[config.mk]
export PLATFORM = asap7
export DESIGN_NAME = sys_time_rd_cpl
export DESIGN_NICKNAME = d
export VERILOG_FILES = /design/src/rtl/sys_time_rd_cpl_pkg.sv /design/src/rtl/sys_time_rd_cpl_hdr_build.sv /design/src/rtl/sys_time_rd_cpl.sv
export SDC_FILE = /design/constraint.sdc
export NUM_CORES = 1
export LEC_CHECK = 0
export ABC_AREA = 1
export BUFFER_PORTS_ARGS = -buffer_cell BUFx3_ASAP7_75t_R
export CORE_MARGIN = 2.5
export CORE_UTILIZATION = 56
export CORNER = WC
export DETAILED_ROUTE_END_ITERATION = 16
export PLACE_DENSITY = 0.9
export SLEW_MARGIN = 20
export SYNTH_ARGS = -nofsm -noshare
export SYNTH_HDL_FRONTEND = slang
export SYNTH_HIERARCHICAL = 1
export SYNTH_MINIMUM_KEEP_SIZE = 0
export SYNTH_SLANG_ARGS = --single-unit
[constraint.sdc]
# times in ps, capacitances in fF
create_clock -name trn_clk -period 830 [get_ports trn_clk]
set_input_delay 83 -clock trn_clk [delete_from_list [all_inputs] [get_ports trn_clk]]
set_output_delay 83 -clock trn_clk [all_outputs]
set_load 3 [all_outputs]
[src/rtl/sys_time_rd_cpl_pkg.sv]
// Shared TLP encodings, BAR0 register offsets and types for the system-time read completer.
// The format/type codes and offsets are common to the BAR0 write path.
package sys_time_rd_cpl_pkg;

   localparam logic [6:0]  MEM_RD32_FMT_TYPE = 7'b000_0000;
   localparam logic [6:0]  MEM_RD64_FMT_TYPE = 7'b010_0000;
   localparam logic [6:0]  CPLD_FMT_TYPE     = 7'b100_1010;
   localparam logic [2:0]  CPL_STATUS_SC     = 3'b000;
   localparam logic [9:0]  CPL_LEN_DW        = 10'd1;
   localparam logic [11:0] CPL_BYTE_COUNT    = 12'd4;

   localparam logic [3:0]  BAR0_NSECS_OFF    = 4'h8;
   localparam logic [3:0]  BAR0_SECS_OFF     = 4'h9;
   localparam logic [3:0]  BAR0_TSEN_OFF     = 4'hA;

   typedef enum logic [4:0] {
      S_IDLE  = 5'b00001,
      S_HDR   = 5'b00010,
      S_REQ   = 5'b00100,
      S_BEAT0 = 5'b01000,
      S_BEAT1 = 5'b10000
   } cpl_state_e;

   typedef enum logic {
      SNOOP_IDLE,
      SNOOP_ADDR
   } snoop_state_e;

   typedef struct packed {
      logic        is64;
      logic [2:0]  tc;
      logic [1:0]  attr;
      logic [15:0] req_id;
      logic [7:0]  tag;
   } rd_req_t;

   function automatic logic is_mem_rd(input logic [6:0] fmt_type);
      return (fmt_type == MEM_RD32_FMT_TYPE) || (fmt_type == MEM_RD64_FMT_TYPE);
   endfunction

   // Address beat: a 3DW header carries the address in DW2 (upper half), a 4DW header in DW3.
   function automatic logic [6:2] rd_dw_addr(input logic is64, input logic [63:0] rd);
      return is64 ? rd[6:2] : rd[38:34];
   endfunction

   // Payload byte order matches what the BAR0 write path expects.
   function automatic logic [31:0] bswap32(input logic [31:0] x);
      return {x[7:0], x[15:8], x[23:16], x[31:24]};
   endfunction

endpackage

[src/rtl/sys_time_rd_cpl_hdr_build.sv]
// Builds the two 64-bit beats of a 1-DW successful CplD from captured request fields.
// Pure combinational; intended for reuse by other BAR0 read responders.
module cpl_hdr_build
   import sys_time_rd_cpl_pkg::*;
(
   input  logic [2:0]  tc,
   input  logic [1:0]  attr,
   input  logic [15:0] completer_id,
   input  logic [15:0] req_id,
   input  logic [7:0]  tag,
   input  logic [6:2]  lower_addr,
   input  logic [31:0] data,
   output logic [63:0] beat0,
   output logic [63:0] beat1
);

   // Only whole-DW single reads are served, so byte count and lower_addr[1:0] are fixed.
   assign beat0 = {1'b0, CPLD_FMT_TYPE, 1'b0, tc, 4'b0000, 2'b00, attr, 2'b00, CPL_LEN_DW,
                   completer_id, CPL_STATUS_SC, 1'b0, CPL_BYTE_COUNT};

   assign beat1 = {req_id, tag, 1'b0, lower_addr, 2'b00, bswap32(data)};

endmodule

[src/rtl/sys_time_rd_cpl.sv]
// Snoops TRN RX for BAR0 reads of the system-time registers and answers with a 1-DW CplD on TRN TX.
// A separate snooper flags reads that arrive while a completion is still pending.
module sys_time_rd_cpl
   import sys_time_rd_cpl_pkg::*;
#(
   parameter logic [3:0] NSECS_OFF = BAR0_NSECS_OFF,
   parameter logic [3:0] SECS_OFF  = BAR0_SECS_OFF,
   parameter logic [3:0] TSEN_OFF  = BAR0_TSEN_OFF
) (
   input  logic        trn_clk,
   input  logic        reset,
   input  logic [63:0] trn_rd,
   input  logic        trn_rsof_n,
   input  logic        trn_reof_n,
   input  logic        trn_rsrc_rdy_n,
   input  logic        trn_rdst_rdy_n,
   input  logic [6:0]  trn_rbar_hit_n,
   output logic [63:0] trn_td,
   output logic [7:0]  trn_trem_n,
   output logic        trn_tsof_n,
   output logic        trn_teof_n,
   output logic        trn_tsrc_rdy_n,
   input  logic        trn_tdst_rdy_n,
   output logic        tx_req,
   input  logic        tx_grant,
   input  logic [15:0] cfg_completer_id,
   input  logic [31:0] sys_nsecs,
   input  logic [31:0] sys_secs,
   input  logic        rx_timestamp_en,
   output logic        rd_overrun
);

   cpl_state_e   state, state_n;
   snoop_state_e snoop, snoop_n;

   rd_req_t      req_q;
   logic [6:2]   lower_addr_q;
   logic [31:0]  data_q;

   logic         rx_acc, tx_acc, rx_sof_rd, rx_is64, busy;
   logic [6:2]   hdr_dw, snoop_dw;
   logic         hdr_hit, snoop_hit;
   logic [31:0]  rd_val;
   logic         capture_req, capture_data;
   logic         snoop_is64, snoop_drop, snoop_arm, set_overrun;
   logic [63:0]  beat0, beat1;
   logic         unused_rx;

   function automatic logic off_hit(input logic [3:0] off);
      return (off == NSECS_OFF) || (off == SECS_OFF) || (off == TSEN_OFF);
   endfunction

   assign rx_acc    = !trn_rsrc_rdy_n && !trn_rdst_rdy_n;
   assign tx_acc    = !trn_tsrc_rdy_n && !trn_tdst_rdy_n;
   assign rx_sof_rd = rx_acc && !trn_rsof_n && !trn_rbar_hit_n[0] && is_mem_rd(trn_rd[62:56]);
   assign rx_is64   = (trn_rd[62:56] == MEM_RD64_FMT_TYPE);
   assign busy      = !((state == S_IDLE) || (state == S_HDR));

   assign hdr_dw    = rd_dw_addr(req_q.is64, trn_rd);
   assign hdr_hit   = off_hit(hdr_dw[5:2]);
   assign snoop_dw  = rd_dw_addr(snoop_is64, trn_rd);
   assign snoop_hit = off_hit(snoop_dw[5:2]);

   // Frame markers and the other BARs play no part in decoding a 1-DW read.
   assign unused_rx = ^{trn_reof_n, trn_rd, trn_rbar_hit_n[6:1]};

   always_comb begin
      rd_val = sys_nsecs;
      if (hdr_dw[5:2] == SECS_OFF)      rd_val = sys_secs;
      else if (hdr_dw[5:2] == TSEN_OFF) rd_val = {31'b0, rx_timestamp_en};
   end

   cpl_hdr_build u_hdr (
      .tc           (req_q.tc),
      .attr         (req_q.attr),
      .completer_id (cfg_completer_id),
      .req_id       (req_q.req_id),
      .tag          (req_q.tag),
      .lower_addr   (lower_addr_q),
      .data         (data_q),
      .beat0        (beat0),
      .beat1        (beat1)
   );

   // NOTE: sequential state uses non-blocking assignments so every flop samples pre-edge values.
   always_ff @(posedge trn_clk) begin
      if (reset) state <= S_IDLE;
      else       state <= state_n;
   end

   // NOTE: captured request fields are qualified by the FSM before use, so they carry no reset.
   always_ff @(posedge trn_clk) begin
      if (capture_req) begin
         req_q.is64   <= rx_is64;
         req_q.tc     <= trn_rd[54:52];
         req_q.attr   <= trn_rd[45:44];
         req_q.req_id <= trn_rd[31:16];
         req_q.tag    <= trn_rd[15:8];
      end
      if (capture_data) begin
         lower_addr_q <= hdr_dw;
         data_q       <= rd_val;
      end
   end

   always_comb begin
      // NOTE: every output gets a default first so no path through the case infers a latch.
      state_n        = state;
      capture_req    = 1'b0;
      capture_data   = 1'b0;
      tx_req         = 1'b0;
      trn_tsof_n     = 1'b1;
      trn_teof_n     = 1'b1;
      trn_tsrc_rdy_n = 1'b1;
      trn_trem_n     = 8'hFF;
      trn_td         = '0;
      unique case (state)
         S_IDLE: begin
            if (rx_sof_rd) begin
               capture_req = 1'b1;
               state_n     = S_HDR;
            end
         end
         S_HDR: begin
            if (rx_acc) begin
               if (hdr_hit) begin
                  capture_data = 1'b1;
                  state_n      = S_REQ;
               end else begin
                  state_n      = S_IDLE;
               end
            end
         end
         S_REQ: begin
            tx_req = 1'b1;
            if (tx_grant) state_n = S_BEAT0;
         end
         S_BEAT0: begin
            tx_req         = 1'b1;
            trn_tsof_n     = 1'b0;
            trn_tsrc_rdy_n = 1'b0;
            trn_trem_n     = 8'h00;
            trn_td         = beat0;
            if (tx_acc) state_n = S_BEAT1;
         end
         S_BEAT1: begin
            tx_req         = 1'b1;
            trn_teof_n     = 1'b0;
            trn_tsrc_rdy_n = 1'b0;
            trn_trem_n     = 8'h00;
            trn_td         = beat1;
            if (tx_acc) state_n = S_IDLE;
         end
         default: state_n = S_IDLE;
      endcase
   end

   // Independent snooper: notes whether the main FSM was busy at SOF, judges the offset one beat later.
   always_comb begin
      snoop_n     = snoop;
      snoop_arm   = 1'b0;
      set_overrun = 1'b0;
      unique case (snoop)
         SNOOP_IDLE: begin
            if (rx_sof_rd) begin
               snoop_arm = 1'b1;
               snoop_n   = SNOOP_ADDR;
            end
         end
         SNOOP_ADDR: begin
            if (rx_acc) begin
               set_overrun = snoop_drop && snoop_hit;
               snoop_n     = SNOOP_IDLE;
            end
         end
         default: snoop_n = SNOOP_IDLE;
      endcase
   end

   always_ff @(posedge trn_clk) begin
      if (reset) begin
         snoop      <= SNOOP_IDLE;
         snoop_is64 <= 1'b0;
         snoop_drop <= 1'b0;
         rd_overrun <= 1'b0;
      end else begin
         snoop <= snoop_n;
         if (snoop_arm) begin
            snoop_is64 <= rx_is64;
            snoop_drop <= busy;
         end
         if (set_overrun) rd_overrun <= 1'b1;
      end
   end

endmodule

==> impl_results.md, run 1 <==
- Simple-Gate Fraction of Synth Area: between 10% and 20%
- CTS Buf Count: 9
- Fillcell total: ~830
- XOR/XNOR Fraction of Synth Area: 0%
- Req. time, crit path: about 750 ps
- CP Capture Type: output port
- Tot GR Track Use: under 10%
- Mapped Avg Cell Area: 0.1027 um2
- Total chip power: approximately 220 uW
- Clock Sinks: 76
- Die Ht: between 15 and 20 um
- WHS: 13.40 ps
- PD cells: about 2400 nW/um2
- Synth Flop Type: DFFHQNx1
- Via density: about 6.5
- Share of cells above drive strength 1: between 30 and 40%
- Max Freq: 1552 MHz
- Final WL: just under 2 mm
- Chip width: 17.40 um
- Top post-synthesis cells by area: DFFHQNx1, BUFx2, OAI21x1, NAND2x1, AO32x1
- Post-CTS Setup Inserts: 0
- Status: complete, no violations
- Synth top cells by count: BUFx2, INVx1, NAND2x1, DFFHQNx1, OAI21x1
- GRT overflow: 0
- Drc violations: 0
- Die Area: approximately 300 um2
- Nets: 1028
- Port bufs: ~210
- CTS resizes: 0
- CP startpoint kind: register
- Initial core utilization: between 50% and 60%
- Multi-input gate area: roughly 40 um2
- Post-synth ARST share: 0%
- Site Rows: between 40 and 50
- Post-detail-place hpwl: around 1.6 mm
- Post-synthesis cell count: 839
- Vias: roughly 6300
- Clock Path Buffers: 2
- CTS H-tree lvls: 3
- Critical setup path kind: register to output port
- Final core utilization: a little over three fifths
- Post-route ant nets: 0
- Maxcap violations: 0
- Reg area: about 22 um2
- VDD IR-drop max: 1.104 mV
- Worst path slowest cell: DFFHQNx1
- Top-area cell type share of the netlist area: between 20 and 30%
- Compound-Gate Fraction of Synth Area: 27.79%
- RSZ-0062 raised after global routing: false
- Post-DP Area: 92.06 um2
- Crit-path leading delay family: simple AND/OR/NAND/NOR gates
- Final non-filler cell area: roughly 94 um2
- Slowest stage delay, CP: approximately 120 ps
- Initial DRC count: between 100 and 150
- Worst Path Buf+Inv: 2
- Area Overhead vs Synth: 8.834%
- First-pass GRT wire length: between 2 and 3 mm
- #FFs+latches synth: 76
- M4 WL: 250 um
- Sequential share of the synthesized area: between 20% and 30%
- Crit-path cells: NAND3x1 -> NOR2x1 -> BUFx2 -> AO32x1 -> BUFx3
- M3 wire len: slightly above 800 um
- DRT Pass-1 Iters: 4
- Vias in the first global route: 5787
- Hold Crit Class: input port to register
- Least-Margin Pin Slew: ~270 ps
- Largest family of logic cells by synthesized area: compound AO/OA/AOI/OAI gates
- Clock-pin slew on the worst setup and hold paths: 34 ps
- Max Slew Vio Count: 0
- Antenna fix cells: 0
- Crit Path Max Fanout: 30
- M2 WL: ~600 um
- Rel. slew slack: 14.75%
- Minimum clock period: roughly 640 ps
- Worst skew pair latency: between 90 and 100 ps
- Cells after DPL: 947
- CTS tree: done
- Worst EP arrival: ~560 ps
- CTS root buf: BUFx4
- Synth warn: 33
- Hold Vio Cnt, Final: 0
- Setup TNS Final: 0 ps
- Ports: about 240
- Yosys cell types: 27
- Worst Slack Setup Final: about 190 ps
- # hold bufs at CTS: 0
- Core area: 149.6 um2
- Tcrit/Tclk final: between 70% and 80%
- Leakage Power: 1305 nW
- Final Non-Filler Cells: around 960
- Skew final: roughly 6.2 ps
- Largest net degree at the start of global routing: 64
- Adder-Cell Fraction of Synth Area: 0%
- Pre-CTS setup slack: between 200 and 250 ps
- Count leader, synth: BUFx2
- Setup violations, final: 0
- Final GP Congestion: between 0.5 and 0.6
- Mapped Area: between 80 and 90 um2
- Top routing layer in use: M5
- Area leader, netlist: DFFHQNx1
- Routed wire per std cell: 2.057 um
[registers in the layout (all words and copies together), names as in the netlist]
| name | cells |
|---|---|
| lower_addr_q | 5 |
| snoop_is64 | 1 |
| req_q | 30 |
| snoop_drop | 1 |
| state | 5 |
| rd_overrun | 1 |
| data_q | 32 |
| snoop | 1 |
[layer usage]
layer / vias to the layer above / track usage, %
M7: - / 0
M6: 0 / 0
M5: 0 / 7.348
M4: 177 / 4.261
M3: 416 / 13.45
M2: 3144 / 13.70
M1: 2551 / -
[report_power, final]
part	internal (mW)	switching, mW
clock network	0.0283	0.0277
logic	0.0314	0.0441
registers	0.0892	0.00216
total	0.149	0.0740
[worst paths after layout]
| check | from | endpoint | slack, ps | cells past startpoint |
|---|---|---|---|---|
| setup / recovery | state[4] | trn_td[27] | 185 | 5 |
| hold / removal | reset | rd_overrun | 13 | 2 |
| setup reg to reg | req_q[29] | data_q[30] | 197 | 9 |
| hold reg to reg | lower_addr_q[5] | lower_addr_q[5] | 75 | 1 |
[layout make-up]
type,count,area share [%]
clock buffers,15,1.819
inverters,123,5.784
multi-input cells,388,42.78
flip-flops and latches,76,23.64
well taps,90,2.799
tie cells,46,2.146
repair buffers,224,21.04
[cells in the final DEF, fill, tap and decap left out, drive strengths merged]
cell type / count
AND2: 6
AND3: 29
AND5: 1
AO21: 33
AO32: 64
AOI21: 8
AOI211: 1
AOI22: 1
BUF: 239
DFFHQN: 76
INV: 123
NAND2: 96
NAND3: 9
NOR2: 22
NOR3: 4
OA21: 34
OA211: 1
OAI21: 75
OR2: 2
OR3: 2
TIEHI: 5
TIELO: 41
[logic make-up after synthesis]
family | after synthesis
AO/OA/AOI/OAI | 217
buffers and inverters | 373
flip-flops | 76
other | 2
AND/OR/NAND/NOR | 171
Power figures use the tool's default switching activity.
==> run 2, diff against run 1 <==
- CORE_UTILIZATION: 56 -> 52
- PLACE_DENSITY: 0.9 -> 0.85
- clock period: 830 -> 640 ps (I/O delays scaled with it)
==> run 2 against run 1 <==
Effect of this change: final area is 1.1% higher; sequential share of layout area shrank 0.26 points; highest routed layer unchanged; clock power grew 85%; critical path type unchanged; non-clock buffer count rose by 3; hold slack got worse by 4.4 ps; total power rose by 44%; final cell count up 0.62%; count of clock-buffer cells in the layout unchanged; largest cell class unchanged; first-iteration DRC count up 28%; sequential cell count did not move; global-route usage fell by 0.14 points; critical path depth stayed put.
==> impl_results.md, run 2 (synthesis results as in run 1) <==
- Site Rows: 46 (+2.2%)
- Final core utilization: 59.65% (-3.0 points)
- Minimum clock period: ~580 ps
- Top Registers: data_q: 32 flops, req_q: 30 flops
- Drc violations: 0 (unchanged)
- Clock-pin slew on the worst setup and hold paths: 41 ps (+7 ps)
- Setup TNS Final: 0 ps (unchanged)
- Post-detail-place hpwl: 1.593 mm (-1.4%)
- Final non-filler cell area: 94.81 um2 (+1.1%)
- Tcrit/Tclk final: about nine tenths
- Max FFs per register: 32 (unchanged)
- Grt M4 use: 4.463% (+0.20 points)
- Share of cells above drive strength 1: 33.45% (+0.31 points)
- CTS tree: done
- CTS H-tree lvls: 3 (unchanged)
- Largest net degree at the start of global routing: 45 (-30%)
- Maxcap violations: 0 (unchanged)
- Vias in the first global route: 5929 (+2.5%)
- Hold Vio Cnt, Final: 0 (unchanged)
- Clock Sinks: 76 (unchanged)
- Leakage Power: 1322 nW (+1.3%)
- Area Overhead vs Synth: 10.05%
- CTS root buf: BUFx4
- VDD IR-drop max: 1.252 mV (+13%)
- Total chip power: 322.6 uW (+44%)
- Ports: 237 (unchanged)
- Pre-CTS setup slack: 104.5 ps (-107.6 ps)
- DRT Pass-1 Iters: 3 (-1)
- GRT overflow: 0 (unchanged)
- CTS Buf Count: 9 (unchanged)
- Clock Path Buffers: 2 (unchanged)
- Die Ht: 17.87 um (+2.7%)
- R2R depth: 8 (-1)
- RSZ-0062 raised after global routing: false
- Hold Crit Class: input port to register
- Port bufs: 209 (unchanged)
- Worst hold path cell count: 3 (+1)
- Nets: 1031 (+0.29%)
- Max Slew Vio Count: 0 (unchanged)
- Post-route ant nets: 0 (unchanged)
- Vias: 6353 (+1.0%)
- Core area: 159.0 um2 (+6.3%)
- Fillcell total: 862 (+4.5%)
- CP startpoint kind: register
- Final GP Congestion: 0.5375 (+0.90%)
- CP Capture Type: output port
- Worst Slack Setup Final: 59.29 ps (-126.2 ps)
- Rel. slew slack: 32.02% (+17 points)
- GR M2 Demand/Resource: 14.63% (+0.93 points)
- Most frequent cells in the layout: BUFx3, INVx1, NAND2x1
- GRT busiest layer: M2
- Tot GR Track Use: 7.627% (-0.14 points)
- CTS resizes: 0 (unchanged)
- Status: complete, no violations
- Least-Margin Pin Slew: 217.5 ps (-55.28 ps)
- Worst EP arrival: 517 ps (-45 ps)
- Die Area: 319.4 um2 (+5.5%)
- Crit Path Max Fanout: 41 (+37%)
- Worst skew pair latency: 97 ps (+5 ps)
- Final WL: 2.032 mm (+2.7%)
- Initial core utilization: 54.20% (-3.4 points)
- Setup violations, final: 0 (unchanged)
- Critical setup path kind: register to output port
- Routed wire per std cell: 2.099 um (+2.0%)
- Post-DP Area: 92.03 um2 (about the same)
- M3 GRT Util: 12.89% (-0.56 points)
- Req. time, crit path: 576 ps (-171 ps)
- Skew final: 8.116 ps (+1.876 ps)
- Most flops, register: data_q
- Chip width: 17.87 um (+2.7%)
- Most common cell after layout, fill and taps aside: BUFx3
- PD cells: 3402 nW/um2 (+42%)
- Max Freq: between 1500 and 2000 MHz
- First-pass GRT wire length: 3.128 mm (+4.8%)
- Antenna fix cells: 0 (unchanged)
- Via density: 6.563 (+0.41%)
- Initial DRC count: 154 (+28%)
run 2: power breakdown:
| group | total [mW] | internal (mW) | switching, mW |
|---|---|---|---|
| Clock | 0.104 | 0.0627 | 0.0417 |
| Sequential | 0.118 | 0.115 | 0.00258 |
| Combinational | 0.0998 | 0.0410 | 0.0578 |
run 2: final timing paths:
| check | endpoint | startpoint | slack [ps] |
|---|---|---|---|
| setup / recovery | trn_td[28] | state[3] | 59 |
| hold reg to reg | lower_addr_q[5] | lower_addr_q[5] | 76 |
| setup reg to reg | data_q[6] | req_q[29] | 97 |
| hold / removal | req_q[19] | trn_rd[27] | 9 |
run 2: routing by layer:
metal  up-vias  wire length, um
M1        2558                -
M2        3221              682
M3         414              830
M4         160              261
M5           0              258
M6           0                0
M7           -                0
run 2: critical path, cell delays in order (launching register included):
cell and delay (ps):
DFFHQNx1 111, NAND2x1 57, NOR2x1 31, BUFx2 91, AO32x1 77, BUFx3 35
run 2: timing repair:
| action | 4_1_cts | 5_1_grt |
|---|---|---|
| setup buffers | 0 | 0 |
| endpoints found under the hold margin | 5 | 0 |
| hold buffers | 2 | 0 |
run 2: final cells by class:
type / count / area [um2] / area share [%]
clock buffers: 15 / 2.522 / 2.660
clock inverters: 1 / 0.1166 / 0.1230
inverters: 123 / 5.424 / 5.720
multi-input cells: 388 / 40.11 / 42.30
flip-flops and latches: 76 / 22.16 / 23.37
well taps: 92 / 2.683 / 2.829
tie cells: 46 / 2.012 / 2.122
repair buffers: 227 / 19.79 / 20.87
run 2: stage by stage:
step,hold slack (ps),std cells
after floorplan,73.09,883
after global placement,75.63,950
after detailed placement,75.89,950
after CTS,7.021,968
after global routing,1.639,968
final,8.955,968
==> run 3, diff against run 2 <==
- ABC_AREA: 1 -> 0
- CORE_UTILIZATION: 52 -> 51
==> run 3 against run 2 <==
Effect of this change: setup slack lost 27 ps; register-to-register slack gained 33 ps; die area shrank 4.8%; total power fell by 32%; critical path depth stayed put; utilization is 1.7 points higher; combinational power down 66%; final area fell by 2.8%; via count is 9.3% lower; global-route usage grew 0.072 points; critical path type unchanged; count of clock-buffer cells in the layout shrank 4; non-clock buffer count is 21 higher.
==> impl_results.md, run 3 <==
- Die Ht: 17.44 um (-2.4%)
- Mapped Avg Cell Area: 0.1158 um2 (+13%)
- Post-synth ARST share: 0% (unchanged)
- Worst EP arrival: 544 ps (+27 ps)
- CTS resizes: 0 (unchanged)
- Top post-synthesis cells by area: DFFHQNx1, BUFx2, AO22x1, OA31x2, AO21x1
- Crit-path cells: AND3x1 -> AND3x1 -> BUFx6f -> AO22x1 -> BUFx3
- Tcrit/Tclk final: 94.97% (+4.2 points)
- #FFs+latches synth: 76 (unchanged)
- CTS tree: done
- Max Freq: 1645 MHz (-4.5%)
- Top-area cell type share of the netlist area: 28.09% (+2.4 points)
- CTS H-tree lvls: 3 (unchanged)
- Most flops, register: data_q
- GRT overflow: 0 (unchanged)
- Largest family of logic cells by synthesized area: compound AO/OA/AOI/OAI gates
- Die Area: 304.0 um2 (-4.8%)
- Final WL: 1.940 mm (-4.5%)
- Max Slew Vio Count: 0 (unchanged)
- Adder-Cell Fraction of Synth Area: 0% (unchanged)
- XOR/XNOR Fraction of Synth Area: 0.2033% (+0.20 points)
- Simple-Gate Fraction of Synth Area: 17.21% (-1.6 points)
- Compound-Gate Fraction of Synth Area: 31.68% (+3.9 points)
- Most frequent CP cell: AND3x1
- Max FFs per register: 32 (unchanged)
- Critical setup path kind: register to output port
- Clock Path Buffers: 2 (unchanged)
- Setup TNS Final: 0 ps (unchanged)
- CP Capture Type: output port
- Crit Reg-Reg Endpoint: data_q[11]
- Most common cell after layout, fill and taps aside: BUFx3
- Ports: 237 (unchanged)
- Largest net degree at the start of global routing: 55 (+22%)
- Chip width: 17.44 um (-2.4%)
- Critical R2R Launch: req_q[29]
- RSZ-0062 raised after global routing: false
- M2 WL: 650 um (-4.7%)
- Worst skew pair latency: 94 ps (-3 ps)
- Skew final: 6.356 ps (-1.760 ps)
- Core area: 150.2 um2 (-5.5%)
- Area Overhead vs Synth: 16.80%
- Post-detail-place hpwl: 1.518 mm (-4.7%)
- Yosys cell types: 36 (+33%)
- Synth Flop Type: DFFHQNx1
- Top Registers: data_q: 32 flops, req_q: 30 flops
- Total chip power: 220.1 uW (-32%)
- PD cells: 2389 nW/um2 (-30%)
- Clock-pin slew on the worst setup and hold paths: 37 ps (-4 ps)
- Clock Sinks: 76 (unchanged)
- Initial core utilization: 52.51% (-1.7 points)
- First-pass GRT wire length: 2.951 mm (-5.7%)
- Setup crit end: trn_td[38]
- CP startpoint kind: register
- R2R depth: 6 (-2)
- Antenna fix cells: 0 (unchanged)
- Routed wire per std cell: 2.156 um (+2.7%)
- Area leader, netlist: DFFHQNx1
- M4 WL: 243 um (-6.9%)
- Post-route ant nets: 0 (unchanged)
- Synth warn: 33 (unchanged)
- Slowest stage delay, CP: 124 ps (+13 ps)
- Rel. slew slack: 42.56% (+11 points)
- Setup violations, final: 0 (unchanged)
- Tot GR Track Use: 7.699% (+0.072 points)
- M3 wire len: 797 um (-4.0%)
- Hold Crit Class: input port to register
- CTS Buf Count: 9 (unchanged)
- Mapped Area: 78.89 um2 (-8.4%)
- Minimum clock period: 607.8 ps (+27.10 ps)
- Least-Margin Pin Slew: 183.8 ps (-33.71 ps)
- VDD IR-drop max: 0.9692 mV (-23%)
- Drc violations: 0 (unchanged)
- R2R setup slack: 130 ps (+33 ps)
- Sequential share of the synthesized area: 28.09% (+2.4 points)
- CTS root buf: BUFx4
- Post-CTS Setup Inserts: 0 (unchanged)
- Vias in the first global route: 5555 (-6.3%)
- Crit Path Max Fanout: 47 (+15%)
- Post-synthesis cell count: 681 (-19%)
- Crit. Startpoint: state[1]
- Via density: 6.402 (-2.5%)
- Leakage Power: 1324 nW (+0.16%)
- DRT Pass-1 Iters: 4 (+1)
- Nets: 965 (-6.4%)
- Site Rows: 45 (-2.2%)
- Req. time, crit path: 576 ps (about the same)
- Count leader, synth: BUFx2
- Initial DRC count: 96 (-38%)
- Final GP Congestion: 0.5410 (+0.65%)
- Share of cells above drive strength 1: 47.78% (+14 points)
- Vias: 5762 (-9.3%)
- Port bufs: 209 (unchanged)
- Maxcap violations: 0 (unchanged)
- Hold Vio Cnt, Final: 0 (unchanged)
- Status: complete, no violations
- Synth top cells by count: BUFx2, INVx1, DFFHQNx1, AO22x1, AO21x1
- Worst path slowest cell: DFFHQNx1
- Most frequent cells in the layout: BUFx3, INVx1, DFFHQNx1
## run 3: cell families (layout without fill, tap and decap cells)
family,Yosys count,after routing
flops,76,76
other cells,2,46
simple gates,148,148
compound gates,192,192
buf+inv,262,347
xor+xnor,1,1
## run 3: area by class of cell
| cell class | count | area [um2] |
|---|---|---|
| Timing Repair Buffer | 248 | 21.35 |
| Fill cell | 795 | 58.10 |
| Inverter | 83 | 3.660 |
| Multi-Input combinational cell | 341 | 38.72 |
| Sequential cell | 76 | 22.16 |
| Tap cell | 90 | 2.624 |
| Clock buffer | 11 | 1.196 |
| Clock inverter | 5 | 0.4228 |
| Tie cell | 46 | 2.012 |
## run 3: repair_timing
item / 4_1_cts / 5_1_grt
setup endpoints to repair: 0 / 0
hold buffers: 30 / 0
hold endpoints to repair: 31 / 0
## run 3: layer usage
layer	part of all wire, %	global-route usage [%]
M3	41	13.50
M2	34	14.53
M4	13	4.068
M6	0	0
M5	13	6.139
M7	0	0
## run 3: worst min path at each step
stage                         start              end  slack [ps]  depth (start not counted)
finish                   trn_rd[62]       snoop_is64           9                          3
global route             trn_rd[62]       snoop_is64           3                          3
CTS                      trn_rd[62]       snoop_is64           5                          3
detailed placement  lower_addr_q[5]  lower_addr_q[5]          93                          2
global placement    lower_addr_q[5]  lower_addr_q[5]          92                          2
floorplan                 trn_rd[8]         req_q[0]          77                          1
## run 3: power breakdown
part           total [mW]  switching [mW]  internal (mW)  leakage [nW]
clock              0.0702          0.0409         0.0292          26.8
combinational      0.0343          0.0116         0.0217          1080
sequential          0.116         0.00163          0.114           216
## run 3: critical path: cells and delay by family (launching register included)
kind,cells,cell delay [ps]
and+or+nand+nor,2,150
DFF,1,124
buffers and inverters,2,103
AOI/OAI and AO/OA,1,55
## run 3: stage by stage
| stage | setup slack (ps) | cells | utilization [%] | instance area [um2] | hold slack, ps |
|---|---|---|---|---|---|
| after floorplan | 171.1 | 725 | - | 80.82 | 76.73 |
| after global placement | 139.2 | 854 | 58.80 | 88.34 | 92.26 |
| after detailed placement | 134.2 | 854 | 58.80 | 88.34 | 92.67 |
| after CTS | 33.68 | 900 | 61.33 | 92.15 | 5.411 |
| after global routing | 4.069 | 900 | 61.33 | 92.15 | 3.183 |
| final | 32.19 | 900 | 61.33 | 92.15 | 9.184 |
